==> src/rtl/lcd_receiver_if.sv <==
// lcd_receiver_if: panel bus plus display-RAM write port of the LCD receiver
//   master: drives the panel strobes, bus and chip selects; observes results
//   slave : the receiver; samples the panel side, drives RAM writes and status
interface lcd_receiver_if;
   logic       en_i;
   logic       rw_i;
   logic       dori_i;
   logic [7:0] db_i;
   logic [1:0] cs_i;
   logic       rst_i;
   logic       wr_en_o;
   logic [9:0] wr_addr_o;
   logic [7:0] wr_data_o;
   logic [1:0] disp_on_o;
   logic [5:0] start0_o;
   logic [5:0] start1_o;
   logic [7:0] status_o;
   logic       illegal_o;
   modport master (
      output en_i, rw_i, dori_i, db_i, cs_i, rst_i,
      input  wr_en_o, wr_addr_o, wr_data_o, disp_on_o, start0_o, start1_o, status_o, illegal_o
   );
   modport slave (
      input  en_i, rw_i, dori_i, db_i, cs_i, rst_i,
      output wr_en_o, wr_addr_o, wr_data_o, disp_on_o, start0_o, start1_o, status_o, illegal_o
   );
endinterface

==> src/rtl/lcd_receiver.sv <==
// lcd_receiver: decodes a two-chip graphic LCD panel bus into display-RAM writes
//   clk  : single rising-edge clock
//   rstn : synchronous active-low reset
//   bus  : panel strobe/bus/selects in; RAM write strobe, address, data,
//          per-chip display-on and start line, status byte, illegal pulse out
module lcd_receiver (
   input logic         clk,
   input logic         rstn,
   lcd_receiver_if.slave bus
);
   logic       en_q, en_d;
   logic       rw_q, rw_d;
   logic       dori_q, dori_d;
   logic [7:0] db_q, db_d;
   logic [1:0] cs_q, cs_d;
   logic       pend_q, pend_d;
   logic       wr_en_q, wr_en_d;
   logic [9:0] wr_addr_q, wr_addr_d;
   logic [7:0] wr_data_q, wr_data_d;
   logic       illegal_q, illegal_d;
   logic [2:0] page_q[2], page_d[2];
   logic [5:0] y_q[2], y_d[2];
   logic       on_q[2], on_d[2];
   logic [5:0] start_q[2], start_d[2];
   logic       exec;
   logic       dc;
   logic       sc;
   // falling edge of the enable strobe, suppressed while the panel is in reset
   assign exec = en_q & ~bus.en_i & ~bus.rst_i;
   // lowest selected chip of the captured (data write) and live (status) selects
   assign dc = ~cs_q[0];
   assign sc = ~bus.cs_i[0];
   always_comb begin
      en_d      = bus.en_i;
      rw_d      = bus.en_i ? bus.rw_i : rw_q;
      dori_d    = bus.en_i ? bus.dori_i : dori_q;
      db_d      = bus.en_i ? bus.db_i : db_q;
      cs_d      = bus.en_i ? bus.cs_i : cs_q;
      pend_d    = 1'b0;
      wr_en_d   = 1'b0;
      wr_addr_d = wr_addr_q;
      wr_data_d = wr_data_q;
      illegal_d = 1'b0;
      page_d    = page_q;
      y_d       = y_q;
      on_d      = on_q;
      start_d   = start_q;
      if (bus.rst_i) begin
         for (int c = 0; c < 2; c++) begin
            page_d[c]  = 3'd0;
            y_d[c]     = 6'd0;
            on_d[c]    = 1'b0;
            start_d[c] = 6'd0;
         end
      end else begin
         // second half of a dual-chip data write; captured fields are still
         // those of the transaction that scheduled it
         if (pend_q) begin
            wr_en_d   = 1'b1;
            wr_addr_d = {1'b1, page_q[1], y_q[1]};
            wr_data_d = db_q;
            y_d[1]    = y_q[1] + 6'd1;
         end
         if (exec && cs_q != 2'b00) begin
            if (!rw_q && !dori_q) begin
               if (db_q[7:1] == 7'b0011111) begin
                  for (int c = 0; c < 2; c++) if (cs_q[c]) on_d[c] = db_q[0];
               end else if (db_q[7:6] == 2'b01) begin
                  for (int c = 0; c < 2; c++) if (cs_q[c]) y_d[c] = db_q[5:0];
               end else if (db_q[7:3] == 5'b10111) begin
                  for (int c = 0; c < 2; c++) if (cs_q[c]) page_d[c] = db_q[2:0];
               end else if (db_q[7:6] == 2'b11) begin
                  for (int c = 0; c < 2; c++) if (cs_q[c]) start_d[c] = db_q[5:0];
               end else begin
                  illegal_d = 1'b1;
               end
            end else if (!rw_q && dori_q) begin
               wr_en_d   = 1'b1;
               wr_addr_d = {dc, page_q[dc], y_q[dc]};
               wr_data_d = db_q;
               y_d[dc]   = y_q[dc] + 6'd1;
               pend_d    = &cs_q;
            end else if (rw_q && dori_q) begin
               for (int c = 0; c < 2; c++) if (cs_q[c]) y_d[c] = y_q[c] + 6'd1;
            end
         end
      end
   end
   always_ff @(posedge clk) begin
      if (!rstn) begin
         en_q      <= 1'b0;
         rw_q      <= 1'b0;
         dori_q    <= 1'b0;
         db_q      <= 8'd0;
         cs_q      <= 2'd0;
         pend_q    <= 1'b0;
         wr_en_q   <= 1'b0;
         wr_addr_q <= 10'd0;
         wr_data_q <= 8'd0;
         illegal_q <= 1'b0;
         for (int c = 0; c < 2; c++) begin
            page_q[c]  <= 3'd0;
            y_q[c]     <= 6'd0;
            on_q[c]    <= 1'b0;
            start_q[c] <= 6'd0;
         end
      end else begin
         en_q      <= en_d;
         rw_q      <= rw_d;
         dori_q    <= dori_d;
         db_q      <= db_d;
         cs_q      <= cs_d;
         pend_q    <= pend_d;
         wr_en_q   <= wr_en_d;
         wr_addr_q <= wr_addr_d;
         wr_data_q <= wr_data_d;
         illegal_q <= illegal_d;
         page_q    <= page_d;
         y_q       <= y_d;
         on_q      <= on_d;
         start_q   <= start_d;
      end
   end
   assign bus.wr_en_o   = wr_en_q;
   assign bus.wr_addr_o = wr_addr_q;
   assign bus.wr_data_o = wr_data_q;
   assign bus.illegal_o = illegal_q;
   assign bus.disp_on_o = {on_q[1], on_q[0]};
   assign bus.start0_o  = start_q[0];
   assign bus.start1_o  = start_q[1];
   assign bus.status_o  = (bus.cs_i == 2'b00) ? 8'h00 : {2'b00, ~on_q[sc], bus.rst_i, 4'b0000};
endmodule

==> src/flat_wrapper.sv <==
// flat-port wrapper written by rule: the top's interface ports become plain ports
module lcd_receiver_flat 
  (clk, rstn, bus_en_i, bus_rw_i, bus_dori_i, bus_db_i, bus_cs_i, bus_rst_i, bus_wr_en_o, bus_wr_addr_o, bus_wr_data_o, bus_disp_on_o, bus_start0_o, bus_start1_o, bus_status_o, bus_illegal_o);
  lcd_receiver_if bus_i ();
  input logic clk;
  input logic rstn;
  input wire logic [$bits(bus_i.en_i)-1:0] bus_en_i;
  input wire logic [$bits(bus_i.rw_i)-1:0] bus_rw_i;
  input wire logic [$bits(bus_i.dori_i)-1:0] bus_dori_i;
  input wire logic [$bits(bus_i.db_i)-1:0] bus_db_i;
  input wire logic [$bits(bus_i.cs_i)-1:0] bus_cs_i;
  input wire logic [$bits(bus_i.rst_i)-1:0] bus_rst_i;
  output wire logic [$bits(bus_i.wr_en_o)-1:0] bus_wr_en_o;
  output wire logic [$bits(bus_i.wr_addr_o)-1:0] bus_wr_addr_o;
  output wire logic [$bits(bus_i.wr_data_o)-1:0] bus_wr_data_o;
  output wire logic [$bits(bus_i.disp_on_o)-1:0] bus_disp_on_o;
  output wire logic [$bits(bus_i.start0_o)-1:0] bus_start0_o;
  output wire logic [$bits(bus_i.start1_o)-1:0] bus_start1_o;
  output wire logic [$bits(bus_i.status_o)-1:0] bus_status_o;
  output wire logic [$bits(bus_i.illegal_o)-1:0] bus_illegal_o;
  assign bus_i.en_i = bus_en_i;
  assign bus_i.rw_i = bus_rw_i;
  assign bus_i.dori_i = bus_dori_i;
  assign bus_i.db_i = bus_db_i;
  assign bus_i.cs_i = bus_cs_i;
  assign bus_i.rst_i = bus_rst_i;
  assign bus_wr_en_o = bus_i.wr_en_o;
  assign bus_wr_addr_o = bus_i.wr_addr_o;
  assign bus_wr_data_o = bus_i.wr_data_o;
  assign bus_disp_on_o = bus_i.disp_on_o;
  assign bus_start0_o = bus_i.start0_o;
  assign bus_start1_o = bus_i.start1_o;
  assign bus_status_o = bus_i.status_o;
  assign bus_illegal_o = bus_i.illegal_o;
  lcd_receiver u_core (.clk(clk), .rstn(rstn), .bus(bus_i));
endmodule
==> config.mk <==
export PLATFORM = ihp-sg13g2
export DESIGN_NAME = lcd_receiver_flat
export DESIGN_NICKNAME = d
export VERILOG_FILES = /design/src/rtl/lcd_receiver_if.sv /design/src/rtl/lcd_receiver.sv /design/src/flat_wrapper.sv
export SDC_FILE = /design/constraint.sdc
export NUM_CORES = 1
export LEC_CHECK = 0
export ABC_AREA = 1
export BUFFER_PORTS_ARGS = -buffer_cell sg13g2_buf_2
export CAP_MARGIN = 10
export CORE_UTILIZATION = 48
export DETAILED_ROUTE_END_ITERATION = 10
export PLACE_DENSITY = 0.76
export RECOVER_POWER = 100
export REMOVE_ABC_BUFFERS = 1
export SKIP_CTS_REPAIR_TIMING = 1
export SYNTH_ARGS = -nofsm -noshare
export SYNTH_HDL_FRONTEND = slang
export SYNTH_SLANG_ARGS = --single-unit
==> constraint.sdc <==
create_clock -name clk -period 1.4 [get_ports clk]
set_input_delay 0.07 -clock clk [delete_from_list [all_inputs] [get_ports clk]]
set_output_delay 0.07 -clock clk [all_outputs]
set_load 0.05 [all_outputs]
==> ihp-sg13g2_excerpts/config.mk <==
# Excerpt of ihp-sg13g2/config.mk
# The design's config.mk overrides what is set with ?=.
export DONT_USE_CELLS += \
sg13g2_lgcp_1 \
sg13g2_sighold \
sg13g2_slgcp_1 \
sg13g2_dfrbp_2
export IO_PLACER_V ?= Metal2
export IO_PLACER_H ?= Metal3
export CORE_MARGIN ?= 17.5
export PLACE_DENSITY ?= 0.65
export MIN_ROUTING_LAYER    ?= Metal2
export MAX_ROUTING_LAYER    ?= Metal5
==> ihp-sg13g2_excerpts/tech.lef <==
# Excerpt of ihp-sg13g2/lef/sg13g2_tech.lef
LAYER Metal2
  TYPE ROUTING ;
  DIRECTION VERTICAL ;
  PITCH 0.48 ;
  WIDTH 0.20 ;
END Metal2
LAYER Metal3
  TYPE ROUTING ;
  DIRECTION HORIZONTAL ;
  PITCH 0.42 ;
  WIDTH 0.20 ;
END Metal3
LAYER Metal4
  TYPE ROUTING ;
  DIRECTION VERTICAL ;
  PITCH 0.48 ;
  WIDTH 0.20 ;
END Metal4
LAYER Metal5
  TYPE ROUTING ;
  DIRECTION HORIZONTAL ;
  PITCH 0.42 ;
  WIDTH 0.20 ;
END Metal5
# Excerpt of ihp-sg13g2/lef/sg13g2_stdcell.lef
SITE CoreSite
  CLASS CORE ;
  SIZE 0.48 BY 3.78 ;
END CoreSite
==> ihp-sg13g2_excerpts/setRC.tcl <==
# Excerpt of ihp-sg13g2/setRC.tcl
# Resistance in kohm and capacitance in pF, per um of wire. Final timing uses extracted values instead.
set_layer_rc -layer Metal2 -resistance 2.53519E-03 -capacitance 1.69121E-04
set_layer_rc -layer Metal3 -resistance 1.54329E-03 -capacitance 1.82832E-04
set_layer_rc -layer Metal4 -resistance 6.31424E-04 -capacitance 1.66454E-04
set_layer_rc -layer Metal5 -resistance 6.84051E-04 -capacitance 8.57431E-05
set_wire_rc -signal -resistance 2.07259E-03 -capacitance 1.73072E-04
set_wire_rc -clock -resistance 2.48603E-03 -capacitance 1.44812E-04
==> ihp-sg13g2_excerpts/cells.lib <==
/* Excerpt of the cell library that the flow read, with its values unchanged. Cells: for some kinds
   of gate, the type with the most total area after synthesis (run 1). It also covers part of the
   worst setup path after layout (run 1). Some of that path's arcs have their delay table, in full.
   Everything else is left out. */
/* ihp-sg13g2/lib/sg13g2_stdcell_typ_1p20V_25C.lib */
library (sg13g2_stdcell_typ_1p20V_25C) {
  delay_model : table_lookup;
  capacitive_load_unit (1,pf);
  leakage_power_unit : "1pW";
  time_unit : "1ns";
  voltage_unit : "1V";
  nom_temperature : 25;
  nom_voltage : 1.2;
  operating_conditions (sg13g2_stdcell_typ_1p20V_25C) {
    process : 1;
    temperature : 25;
    voltage : 1.2;
  }
  lu_table_template (TIMING_DELAY_7x7ds1) {
    variable_1 : input_net_transition;
    variable_2 : total_output_net_capacitance;
  }
  cell (sg13g2_a21oi_1) {
    area : 9.072;
    cell_leakage_power : 114.477;
    pin (Y) {
      direction : "output";
      function : "!((A1*A2)+B1)";
      max_capacitance : 0.3;
    }
    pin (A1) {
      direction : "input";
      capacitance : 0.00301392;
      rise_capacitance : 0.00298592;
      fall_capacitance : 0.00304192;
    }
    pin (A2) {
      direction : "input";
      capacitance : 0.00304949;
      rise_capacitance : 0.00309582;
      fall_capacitance : 0.00300316;
    }
    pin (B1) {
      direction : "input";
      capacitance : 0.00287829;
      rise_capacitance : 0.0029488;
      fall_capacitance : 0.00280779;
    }
  }
  cell (sg13g2_dfrbpq_1) {
    area : 48.9888;
    cell_leakage_power : 510.516;
    pin (Q) {
      direction : "output";
      function : "IQ";
      max_capacitance : 0.3;
    }
    pin (CLK) {
      direction : "input";
      capacitance : 0.00276968;
      rise_capacitance : 0.00296935;
      fall_capacitance : 0.00253673;
    }
    pin (D) {
      direction : "input";
      capacitance : 0.00141962;
      rise_capacitance : 0.00140953;
      fall_capacitance : 0.00142972;
    }
    pin (RESET_B) {
      direction : "input";
      capacitance : 0.00508666;
      rise_capacitance : 0.00509659;
      fall_capacitance : 0.00507838;
    }
    ff (IQ,IQN) {
      clear : "RESET_B'";
      clocked_on : "CLK";
      next_state : "D";
    }
  }
  cell (sg13g2_inv_2) {
    area : 7.2576;
    pin (Y) {
      direction : "output";
      function : "!(A)";
      max_capacitance : 0.6;
      timing () {
        related_pin : "A";
        timing_sense : negative_unate;
        timing_type : combinational;
        cell_rise (TIMING_DELAY_7x7ds1) {
          index_1 ("0.0186, 0.0966, 0.174, 0.3294, 0.6408, 1.263, 2.5074");
          index_2 ("0.001, 0.0468, 0.078, 0.1296, 0.216, 0.36, 0.6");
          values ( \
            "0.0178818, 0.0843021, 0.127549, 0.198992, 0.318416, 0.517816, 0.849262", \
            "0.0336635, 0.126716, 0.171697, 0.243441, 0.362913, 0.562381, 0.893961", \
            "0.0413265, 0.160105, 0.210484, 0.285225, 0.40538, 0.604393, 0.936297", \
            "0.0504743, 0.212087, 0.275556, 0.362528, 0.490817, 0.692684, 1.02415", \
            "0.0607632, 0.287058, 0.372857, 0.486796, 0.641531, 0.862875, 1.20346", \
            "0.0707555, 0.383972, 0.507, 0.661913, 0.86813, 1.14253, 1.5285", \
            "0.0768273, 0.504002, 0.678295, 0.903117, 1.18919, 1.56176, 2.05379" \
          );
        }
      }
    }
    pin (A) {
      direction : "input";
      capacitance : 0.00567488;
      rise_capacitance : 0.0057764;
      fall_capacitance : 0.00557335;
    }
  }
  cell (sg13g2_nand2_2) {
    area : 10.8864;
    pin (Y) {
      direction : "output";
      function : "!(A*B)";
      max_capacitance : 0.6;
      timing () {
        related_pin : "A";
        timing_sense : negative_unate;
        timing_type : combinational;
        cell_fall (TIMING_DELAY_7x7ds1) {
          index_1 ("0.0186, 0.0966, 0.174, 0.3294, 0.6408, 1.263, 2.5074");
          index_2 ("0.001, 0.0468, 0.078, 0.1296, 0.216, 0.36, 0.6");
          values ( \
            "0.027759, 0.128487, 0.194985, 0.3049, 0.488909, 0.795165, 1.30555", \
            "0.0486642, 0.169885, 0.237191, 0.347275, 0.531201, 0.837848, 1.34838", \
            "0.0604594, 0.205843, 0.277278, 0.388975, 0.572965, 0.879277, 1.39052", \
            "0.0763355, 0.262417, 0.345925, 0.467489, 0.655471, 0.962134, 1.4726", \
            "0.099341, 0.346731, 0.452737, 0.598365, 0.809961, 1.12933, 1.64114", \
            "0.131764, 0.467953, 0.607116, 0.796369, 1.05556, 1.42464, 1.97195", \
            "0.178595, 0.631576, 0.82412, 1.07624, 1.41814, 1.88283, 2.53313" \
          );
        }
      }
    }
    pin (A) {
      direction : "input";
      capacitance : 0.00559162;
      rise_capacitance : 0.00568422;
      fall_capacitance : 0.00549903;
    }
    pin (B) {
      direction : "input";
      capacitance : 0.00571313;
      rise_capacitance : 0.00595231;
      fall_capacitance : 0.00547395;
    }
  }
  cell (sg13g2_nor3_2) {
    area : 16.3296;
    pin (Y) {
      direction : "output";
      function : "!(A+B+C)";
      max_capacitance : 0.6;
      timing () {
        related_pin : "C";
        timing_sense : negative_unate;
        timing_type : combinational;
        cell_rise (TIMING_DELAY_7x7ds1) {
          index_1 ("0.0186, 0.0966, 0.174, 0.3294, 0.6408, 1.263, 2.5074");
          index_2 ("0.001, 0.0468, 0.078, 0.1296, 0.216, 0.36, 0.6");
          values ( \
            "0.0462979, 0.253526, 0.390759, 0.617562, 0.997037, 1.62928, 2.68308", \
            "0.0695274, 0.282839, 0.420789, 0.648393, 1.02916, 1.66096, 2.71514", \
            "0.0837911, 0.313448, 0.451341, 0.678827, 1.05892, 1.69223, 2.74592", \
            "0.103388, 0.372808, 0.514885, 0.74282, 1.1224, 1.75539, 2.80949", \
            "0.131708, 0.469908, 0.631673, 0.872589, 1.25616, 1.88833, 2.94145", \
            "0.171893, 0.606864, 0.806901, 1.08925, 1.50625, 2.1514, 3.20189", \
            "0.229713, 0.794729, 1.05377, 1.40776, 1.91268, 2.63493, 3.73142" \
          );
        }
      }
    }
    pin (A) {
      direction : "input";
      capacitance : 0.00575969;
      rise_capacitance : 0.00569391;
      fall_capacitance : 0.00582547;
    }
    pin (B) {
      direction : "input";
      capacitance : 0.0057518;
      rise_capacitance : 0.00575015;
      fall_capacitance : 0.00575344;
    }
    pin (C) {
      direction : "input";
      capacitance : 0.00557185;
      rise_capacitance : 0.00574315;
      fall_capacitance : 0.00540054;
    }
  }
  cell (sg13g2_o21ai_1) {
    area : 9.072;
    cell_leakage_power : 126.64;
    pin (Y) {
      direction : "output";
      function : "!((A1+A2)*B1)";
      max_capacitance : 0.3;
    }
    pin (A1) {
      direction : "input";
      capacitance : 0.00337155;
      rise_capacitance : 0.00346418;
      fall_capacitance : 0.00327892;
    }
    pin (A2) {
      direction : "input";
      capacitance : 0.0033406;
      rise_capacitance : 0.00352754;
      fall_capacitance : 0.00315366;
    }
    pin (B1) {
      direction : "input";
      capacitance : 0.00320963;
      rise_capacitance : 0.00329962;
      fall_capacitance : 0.00311964;
    }
  }
}
### Use of the excerpt's cells after synthesis (run 1)

Instances and area
* dfrbpq_1: count 66, area 3233.3 um2
* a21oi_1: count 75, area 680.4 um2
* o21ai_1: count 69, area 626.0 um2
* nand2_2: count 4, area 43.5 um2
* nor3_2: count 2, area 32.7 um2
* inv_2: count 2, area 14.5 um2
* other types (25): count 215, area 1714.6 um2
* all cells: count 433, area 6344.9 um2

### Worst setup path after layout (run 1), arc by arc

With extracted wires. A load is pins plus wire; the timer also models wire resistance, so a delay can differ from the table's value at that load.

* path kind: input to register
* arrival at the input port: 0.0700 ns

Arcs
* dlygate4sd3_1: timing arc A to X, transitions fall to fall, wire delay to the input 0.0000 ns, input transition 0.0000 ns, fanout 1, load capacitance 0.0040 pF, cell delay 0.3591 ns
* buf_2: timing arc A to X, transitions fall to fall, wire delay to the input 0.0000 ns, input transition 0.0396 ns, fanout 4, load capacitance 0.0278 pF, cell delay 0.1066 ns
* inv_4: timing arc A to Y, transitions fall to rise, wire delay to the input 0.0004 ns, input transition 0.0547 ns, fanout 3, load capacitance 0.0196 pF, cell delay 0.0395 ns
* nand2_1: timing arc A to Y, transitions rise to fall, wire delay to the input 0.0002 ns, input transition 0.0325 ns, fanout 2, load capacitance 0.0097 pF, cell delay 0.0718 ns
* nor3_2: timing arc C to Y, transitions fall to rise, wire delay to the input 0.0000 ns, input transition 0.0663 ns, fanout 2, load capacitance 0.0124 pF, cell delay 0.1129 ns
* nor2_2: timing arc B to Y, transitions rise to fall, wire delay to the input 0.0002 ns, input transition 0.1145 ns, fanout 4, load capacitance 0.0210 pF, cell delay 0.0873 ns
* inv_2: timing arc A to Y, transitions fall to rise, wire delay to the input 0.0002 ns, input transition 0.0618 ns, fanout 2, load capacitance 0.0107 pF, cell delay 0.0437 ns
* nand2_2: timing arc A to Y, transitions rise to fall, wire delay to the input 0.0000 ns, input transition 0.0354 ns, fanout 6, load capacitance 0.0285 pF, cell delay 0.0951 ns
* nand2_2: timing arc A to Y, transitions fall to rise, wire delay to the input 0.0005 ns, input transition 0.1027 ns, fanout 1, load capacitance 0.0067 pF, cell delay 0.0511 ns
* nand2_2: timing arc A to Y, transitions rise to fall, wire delay to the input 0.0000 ns, input transition 0.0449 ns, fanout 2, load capacitance 0.0152 pF, cell delay 0.0681 ns
* inv_4: timing arc A to Y, transitions fall to rise, wire delay to the input 0.0001 ns, input transition 0.0606 ns, fanout 8, load capacitance 0.0402 pF, cell delay 0.0587 ns
* buf_1: timing arc A to X, transitions rise to rise, wire delay to the input 0.0015 ns, input transition 0.0542 ns, fanout 8, load capacitance 0.0351 pF, cell delay 0.1632 ns
* o21ai_1: timing arc A2 to Y, transitions rise to fall, wire delay to the input 0.0004 ns, input transition 0.1484 ns, fanout 1, load capacitance 0.0043 pF, cell delay 0.0881 ns
* a21oi_1: timing arc B1 to Y, transitions fall to rise, wire delay to the input 0.0000 ns, input transition 0.0578 ns, fanout 1, load capacitance 0.0032 pF, cell delay 0.0714 ns

* arrival time: 1.4906 ns
* required time: 1.6036 ns
* slack: 0.1130 ns

==> reports/summary.json, run 1 <==
{
  "layout_setup_ws_ns": 0.113,
  "cp_slowest_cell": "dlygate4sd3_1",
  "via_count": 3377,
  "vdd_drop_max_mv": 4.66,
  "number_of_cells_traversed_by_the_worst_hold_path": 3,
  "initialDrtViolationCount": 249,
  "timing.critical_path.fanout_max": 8,
  "place_inst": 567,
  "core_region_area_um2": 13000,
  "power.density_nw_per_um2": 529,
  "timing.critical_path.slowest_cell_delay_ns": 0.36,
  "violations": "max-fanout violations",
  "io_buffers": 51,
  "post_drt_wl_per_cell_um": 21.6,
  "fp-row-count": 30,
  "total_switching_power_mw": 0.716,
  "cell_types_with_the_largest_area_share_after_synthesis": "dfrbpq_1 51%, a21oi_1 11%, o21ai_1 9.9%",
  "multi_input_comb_area_um2": 2640,
  "gp_congestion": 0.494,
  "ff2ff_path_depth": 7,
  "number_of_global_route_vias_before_repair": 3379,
  "final.min_clock_period_ns": 1.29,
  "static-leakage-power_nw": 342,
  "power.switching_fraction_pct": 16.9,
  "worst_slew_margin_rel_pct": 87.5,
  "fraction_of_final_layout_cells_with_drive_strength_greater_than_1_pct": 7.67,
  "synthDominantAreaCellType": "dfrbpq_1",
  "clk_latency_ns": 0.33,
  "number_of_antenna_violations_at_the_first_check_in_global_routing": 0,
  "timing.final.setup_violations": 0,
  "timing.critical_path.arrival_ns": 1.49,
  "design.portCount": 58,
  "wire_length_reported_by_the_detailed_router_um": 13200,
  "nFillCells": 700,
  "cts.root.buffer_cell": "buf_4",
  "layout.cells.non_filler": 613,
  "hold_viol_final": 0,
  "cts_htree_levels": 4,
  "post-dp-hpwl_um": 10400,
  "chipWidth_um": 150,
  "worst_margin_pin_slew_ns": 0.314,
  "cp_common_cell": "nand2_2",
  "yosysUniqueCellTypes": 31,
  "fin_skew_ns": 0.00570,
  "clk_pin_slew_ns": 0.03,
  "count_of_antenna_violating_nets_left_after_detailed_routing": 0,
  "combPwrFrac_pct": 4.9,
  "final_min_period_over_clock_period_pct": 91.9,
  "num-nets-final": 617,
  "pins_over_their_fanout_limit": 1,
  "netlist_area_um2": 6340,
  "initial_core_util_pct": 49.0,
  "synth.avg_cell_area_um2": 14.7,
  "power.clock.fraction_pct": 34.0,
  "antenna_diode_count": 0,
  "criticalPathCategory": "input pin to flip-flop",
  "synth_top_cell_area_share_pct": 51.0,
  "outcome": "complete, but fails checks",
  "tritoncts_num_sinks": 66,
  "pre_cts_ws_ns": 0.0600,
  "synthToLayoutAreaGrowth_pct": 26.6,
  "maxCapViolCount": 0,
  "maxSlewViolCount": 0,
  "timing.critical_path.cells": "dlygate4sd3_1 > buf_2 > inv_4 > nand2_1 > nor3_2 > nor2_2 > inv_2 > nand2_2 > nand2_2 > nand2_2 > inv_4 > buf_1 > o21ai_1 > a21oi_1",
  "cts_tree": "built",
  "timing.critical_path.to_type": "flip-flop",
  "tap_cells": 0,
  "grt_overflow_total": 0,
  "timing.critical_path.required_ns": 1.60,
  "drc_errors": 0,
  "pin_count_of_the_biggest_net_entering_global_routing": 17,
  "die_area_um2": 22500,
  "first_pass_grt_wire_length_um": 20800,
  "cellInternalPower_mw": 3.53,
  "startpoint_type": "input pin",
  "pwr-share-seq_pct": 61.1,
  "seqCellArea_um2": 3230,
  "avgViaCountPerCell": 5.51,
  "gr-usage-all-layers_pct": 8.30,
  "max_freq_ghz": 0.777,
  "timing.hold.worst.class": "input pin to flip-flop",
  "synthesis.instances": 433,
  "floorplan.die.height_um": 150,
  "cts_bufs_inserted": 17,
  "synth-warning-count": 1,
  "synth-seq-cells": 66,
  "firstDrtPassIters": 4,
  "seq_area_frac_synth_pct": 51.0,
  "max-clock-path-buffers": 2
}
==> cell usage in the layout, fill, tap and decap left out, types with 4 or more instances in the layout <==
cell	instances
tielo	6
xnor2_1	6
a221oi_1	4
dlygate4sd3_1	14
buf_8	16
nand3_1	16
dfrbpq_1	66
nand2_2	5
nor2_1	34
nor2b_1	4
tiehi	66
buf_2	17
buf_1	67
nand2_1	50
inv_1	62
a21oi_1	75
nor3_1	11
o21ai_1	69
==> path summary, 6_finish.rpt <==
check | from | end | slack (ns)
setup / recovery | bus_en_i | u_core.bus.wr_data_o[3] | 0.11
hold / removal | bus_rst_i | u_core.bus.wr_addr_o[0] | 0.02
setup reg to reg | u_core.y_q[0] | u_core.y_q[4] | 0.12
hold reg to reg | u_core.bus.start1_o[3] | u_core.bus.start1_o[3] | 0.29
==> power groups by stage <==
stage | clock, mW | combinational, mW | sequential [mW]
detailed placement | 0 | 0.181 | 2.62
finish | 1.44 | 0.209 | 2.59
global placement | 0 | 0.177 | 2.62
floorplan | 0 | 0.109 | 2.62
CTS | 1.48 | 0.182 | 2.59
global route | 1.57 | 0.234 | 2.59
==> state kept, by name, indices dropped and copies added (netlist names) <==
register	count
u_core.bus.disp_on_o	2
u_core.bus.illegal_o	1
u_core.bus.start0_o	6
u_core.bus.start1_o	6
u_core.bus.wr_addr_o	10
u_core.bus.wr_data_o	8
u_core.bus.wr_en_o	1
u_core.cs_q	2
u_core.db_q	8
u_core.dori_q	1
u_core.en_q	1
u_core.page_q	6
u_core.pend_q	1
u_core.rw_q	1
u_core.y_q	12
==> synth_stat cells <==
master,number
inv_4,2
and3_1,1
o21ai_1,69
nor3_1,12
nand4_1,2
nor2_1,33
buf_8,1
nor3_2,2
buf_2,1
nand2_1,51
xor2_1,2
nor2_2,2
tielo,1
xnor2_1,6
nand2_2,4
and2_1,1
nand2b_1,3
a22oi_1,1
nor4_1,3
buf_4,1
tiehi,1
nor2b_1,4
a221oi_1,4
a21o_1,2
mux2_1,1
buf_1,16
a21oi_1,75
inv_2,2
inv_1,48
dfrbpq_1,66
nand3_1,16
==> logic make-up after synthesis <==
family	count (synthesis)	share of synthesized area [%]
other	2	0.229
multiplexers	1	0.286
buffers and inverters	71	7.26
XOR/XNOR	8	1.83
AND/OR/NAND/NOR	134	17.4
flip-flops	66	51.0
AO/OA/AOI/OAI	151	22.1
==> layer usage <==
layer | wire length, um | part of all wire (%) | track usage (%)
Metal3 | 5780 | 44 | 12.9
Metal5 | 34 | 0.26 | 0
Metal4 | 626 | 4.7 | 0.124
Metal2 | 6790 | 51 | 21.0
==> worst max-delay path, delay by kind of cell <==
| family | cells | cell delay [ns] |
|---|---|---|
| AO/OA/AOI/OAI | 2 | 0.16 |
| AND/OR/NAND/NOR | 6 | 0.49 |
| buffers and inverters | 6 | 0.77 |
==> layout make-up <==
type	instances	area share, %
Sequential cell	66	40.2
Clock inverter	14	0.949
Clock buffer	17	4.88
Multi-Input combinational cell	294	32.9
Tie cell	72	6.50
Inverter	52	3.70
Timing Repair Buffer	98	10.8
==> metrics by stage <==
stage / setup TNS (ns) / hold slack [ns] / util (%) / area, um2 / total power [mW]
5_1_grt: -0.0211 / 0.0129 / 62.0 / 8030 / 4.39
4_1_cts: 0 / -0.0867 / 60.6 / 7850 / 4.25
2_1_floorplan: 0 / 0.149 / - / 6690 / 2.73
3_5_place_dp: 0 / 0.264 / 57.0 / 7390 / 2.80
6_report: 0 / 0.0157 / 62.0 / 8030 / 4.25
3_3_place_gp: 0 / 0.249 / 57.0 / 7390 / 2.80
No activity file was read; power rests on OpenSTA's default activity.
==> run 2, diff against run 1 <==
CORE_UTILIZATION = 44   (was 48)
PLACE_DENSITY = 0.71   (was 0.76)
==> run 2 against run 1 <==
  * The flow still finishes with violations (max-fanout violations)
  * Combinational power hardly changed
  * First-iteration DRC count decreased by 10%
  * Clock-buffer cell count is the same
  * Sequential cell count unchanged
  * Power up 0.31%
  * Routed wire length rose by 3.4%
  * Critical endpoint is now u_core.y_q[4]
  * Die area grew 6.9%
==> reports/summary.json, run 2 (synthesis gave the netlist of run 1 again) <==
{
  "die_area_um2": 24100,
  "final.min_clock_period_ns": 1.31,
  "count_of_antenna_violating_nets_left_after_detailed_routing": 0,
  "max-clock-path-buffers": 2,
  "gr-usage-all-layers_pct": 7.75,
  "design.portCount": 58,
  "place_inst": 572,
  "maxSlewViolCount": 0,
  "fp-row-count": 31,
  "outcome": "complete, but fails checks",
  "timing.critical_path.arrival_ns": 1.52,
  "timing.critical_path.to_type": "flip-flop",
  "largest_register_ff_count": 12,
  "worst_slew_margin_rel_pct": 86.5,
  "multi_input_comb_area_um2": 2640,
  "timing.critical_path.slowest_cell_delay_ns": 0.22,
  "wl_metal2_um": 6840,
  "route.metal4.wl_um": 724,
  "gp_congestion": 0.515,
  "path_buf_inv": 2,
  "fin_skew_ns": 0.00614,
  "setup.reg_to_reg.worst_slack_ns": 0.09,
  "post-route-util_pct": 57.4,
  "tap_cells": 0,
  "cts_bufs_inserted": 17,
  "pins_over_their_fanout_limit": 1,
  "hold_viol_final": 0,
  "clk_pin_slew_ns": 0.04,
  "synthToLayoutAreaGrowth_pct": 26.8,
  "cp_common_cell": "nand2_1",
  "cp_top_family": "simple AND/OR/NAND/NOR gates",
  "metal3_wirelength_um": 6100,
  "num-nets-final": 621,
  "violations": "max-fanout violations",
  "timing.critical_path.required_ns": 1.60,
  "io_buffers": 51,
  "timing.hold.worst.class": "input pin to flip-flop",
  "timing.critical_path.fanout_max": 5,
  "cts.root.buffer_cell": "buf_4",
  "grt_setup_unrepaired": "true",
  "nFillCells": 812,
  "grt_overflow_total": 0,
  "final_cell_mix": "75 x a21oi_1, 75 x buf_1, 69 x o21ai_1, 66 x dfrbpq_1, 66 x tiehi",
  "vdd_drop_max_mv": 7.06,
  "floorplan.die.height_um": 155,
  "cts_htree_levels": 4,
  "wire_length_reported_by_the_detailed_router_um": 13700,
  "post_drt_wl_per_cell_um": 22.2,
  "layout.cells.non_filler": 617,
  "drc_errors": 0,
  "cts_tree": "built",
  "totalPowerFinal_mw": 4.26,
  "static-leakage-power_nw": 400,
  "fraction_of_final_layout_cells_with_drive_strength_greater_than_1_pct": 6.81,
  "initial_core_util_pct": 45.3,
  "power.density_nw_per_um2": 530,
  "first_pass_grt_wire_length_um": 20800,
  "timing.final.setup_violations": 0,
  "clk_latency_ns": 0.33,
  "max_freq_ghz": 0.761,
  "registers.top_by_ff_count": "u_core.y_q",
  "number_of_antenna_violations_at_the_first_check_in_global_routing": 0,
  "post-dp-hpwl_um": 10800,
  "tritoncts_num_sinks": 66,
  "final_min_period_over_clock_period_pct": 93.9,
  "timing.critical_path.cells": "buf_1 > inv_1 > nand2_1 > nand2_1 > nand2_1 > nor3_2 > xor2_1 > a21oi_1 > o21ai_1",
  "number_of_global_route_vias_before_repair": 3325,
  "antenna_diode_count": 0,
  "via_count": 3479,
  "startpoint_type": "flip-flop",
  "initialDrtViolationCount": 224,
  "firstDrtPassIters": 4,
  "maxCapViolCount": 0,
  "worst_margin_pin_slew_ns": 0.337,
  "criticalPathCategory": "flip-flop to flip-flop",
  "pin_count_of_the_biggest_net_entering_global_routing": 17,
  "seqCellArea_um2": 3230,
  "chipWidth_um": 155,
  "core_region_area_um2": 14000,
  "avgViaCountPerCell": 5.64,
  "cp_slowest_cell": "dfrbpq_1"
}
## run 2: worst reg2reg max path, stage delays in order, from the launching register on
cell      delay [ns]
dfrbpq_1        0.22
buf_1           0.12
inv_1           0.10
nand2_1         0.07
nand2_1         0.06
nand2_1         0.12
nor3_2          0.14
xor2_1          0.17
a21oi_1         0.11
o21ai_1         0.09
## run 2: power breakdown
group	switching, mW	internal, mW	total, mW
clock	0.566	0.890	1.46
combinational	0.147	0.0632	0.211
sequential	0.0163	2.58	2.59
## run 2: final timing paths
kind / start / endpoint / depth (start not counted)
worst max-delay path: u_core.cs_q[0] / u_core.y_q[4] / 9
worst min-delay path: bus_rst_i / u_core.bus.wr_addr_o[0] / 3
worst max register to register: u_core.cs_q[0] / u_core.y_q[4] / 9
worst min register to register: u_core.bus.start0_o[2] / u_core.bus.start0_o[2] / 2
## run 2: cell type report
cell class / count / area share [%]
clock inverter: 14 / 0.947
tie: 72 / 6.50
multi-input combinational: 294 / 32.8
inverter: 52 / 3.70
timing repair buffer: 102 / 11.0
sequential: 66 / 40.2
clock buffer: 17 / 4.87
## run 2: layer usage
layer | vias up | GRT usage (%) | share of wire, %
Metal1 | 1797 | - | -
Metal2 | 1559 | 19.0 | 50
Metal3 | 121 | 12.7 | 45
Metal4 | 2 | 0.0762 | 5.3
Metal5 | - | 0 | 0.095
## run 2: through the flow
stage	TNS, ns	worst slack [ns]	area, um2	hold WS [ns]
detailed placement	0	0.0799	7440	0.253
global route	-0.0296	-0.0255	8050	0.00489
finish	0	0.0857	8050	0.0274
global placement	0	0.158	7440	0.253
floorplan	0	0.00780	6690	0.149
CTS	0	0.0601	7910	-0.100
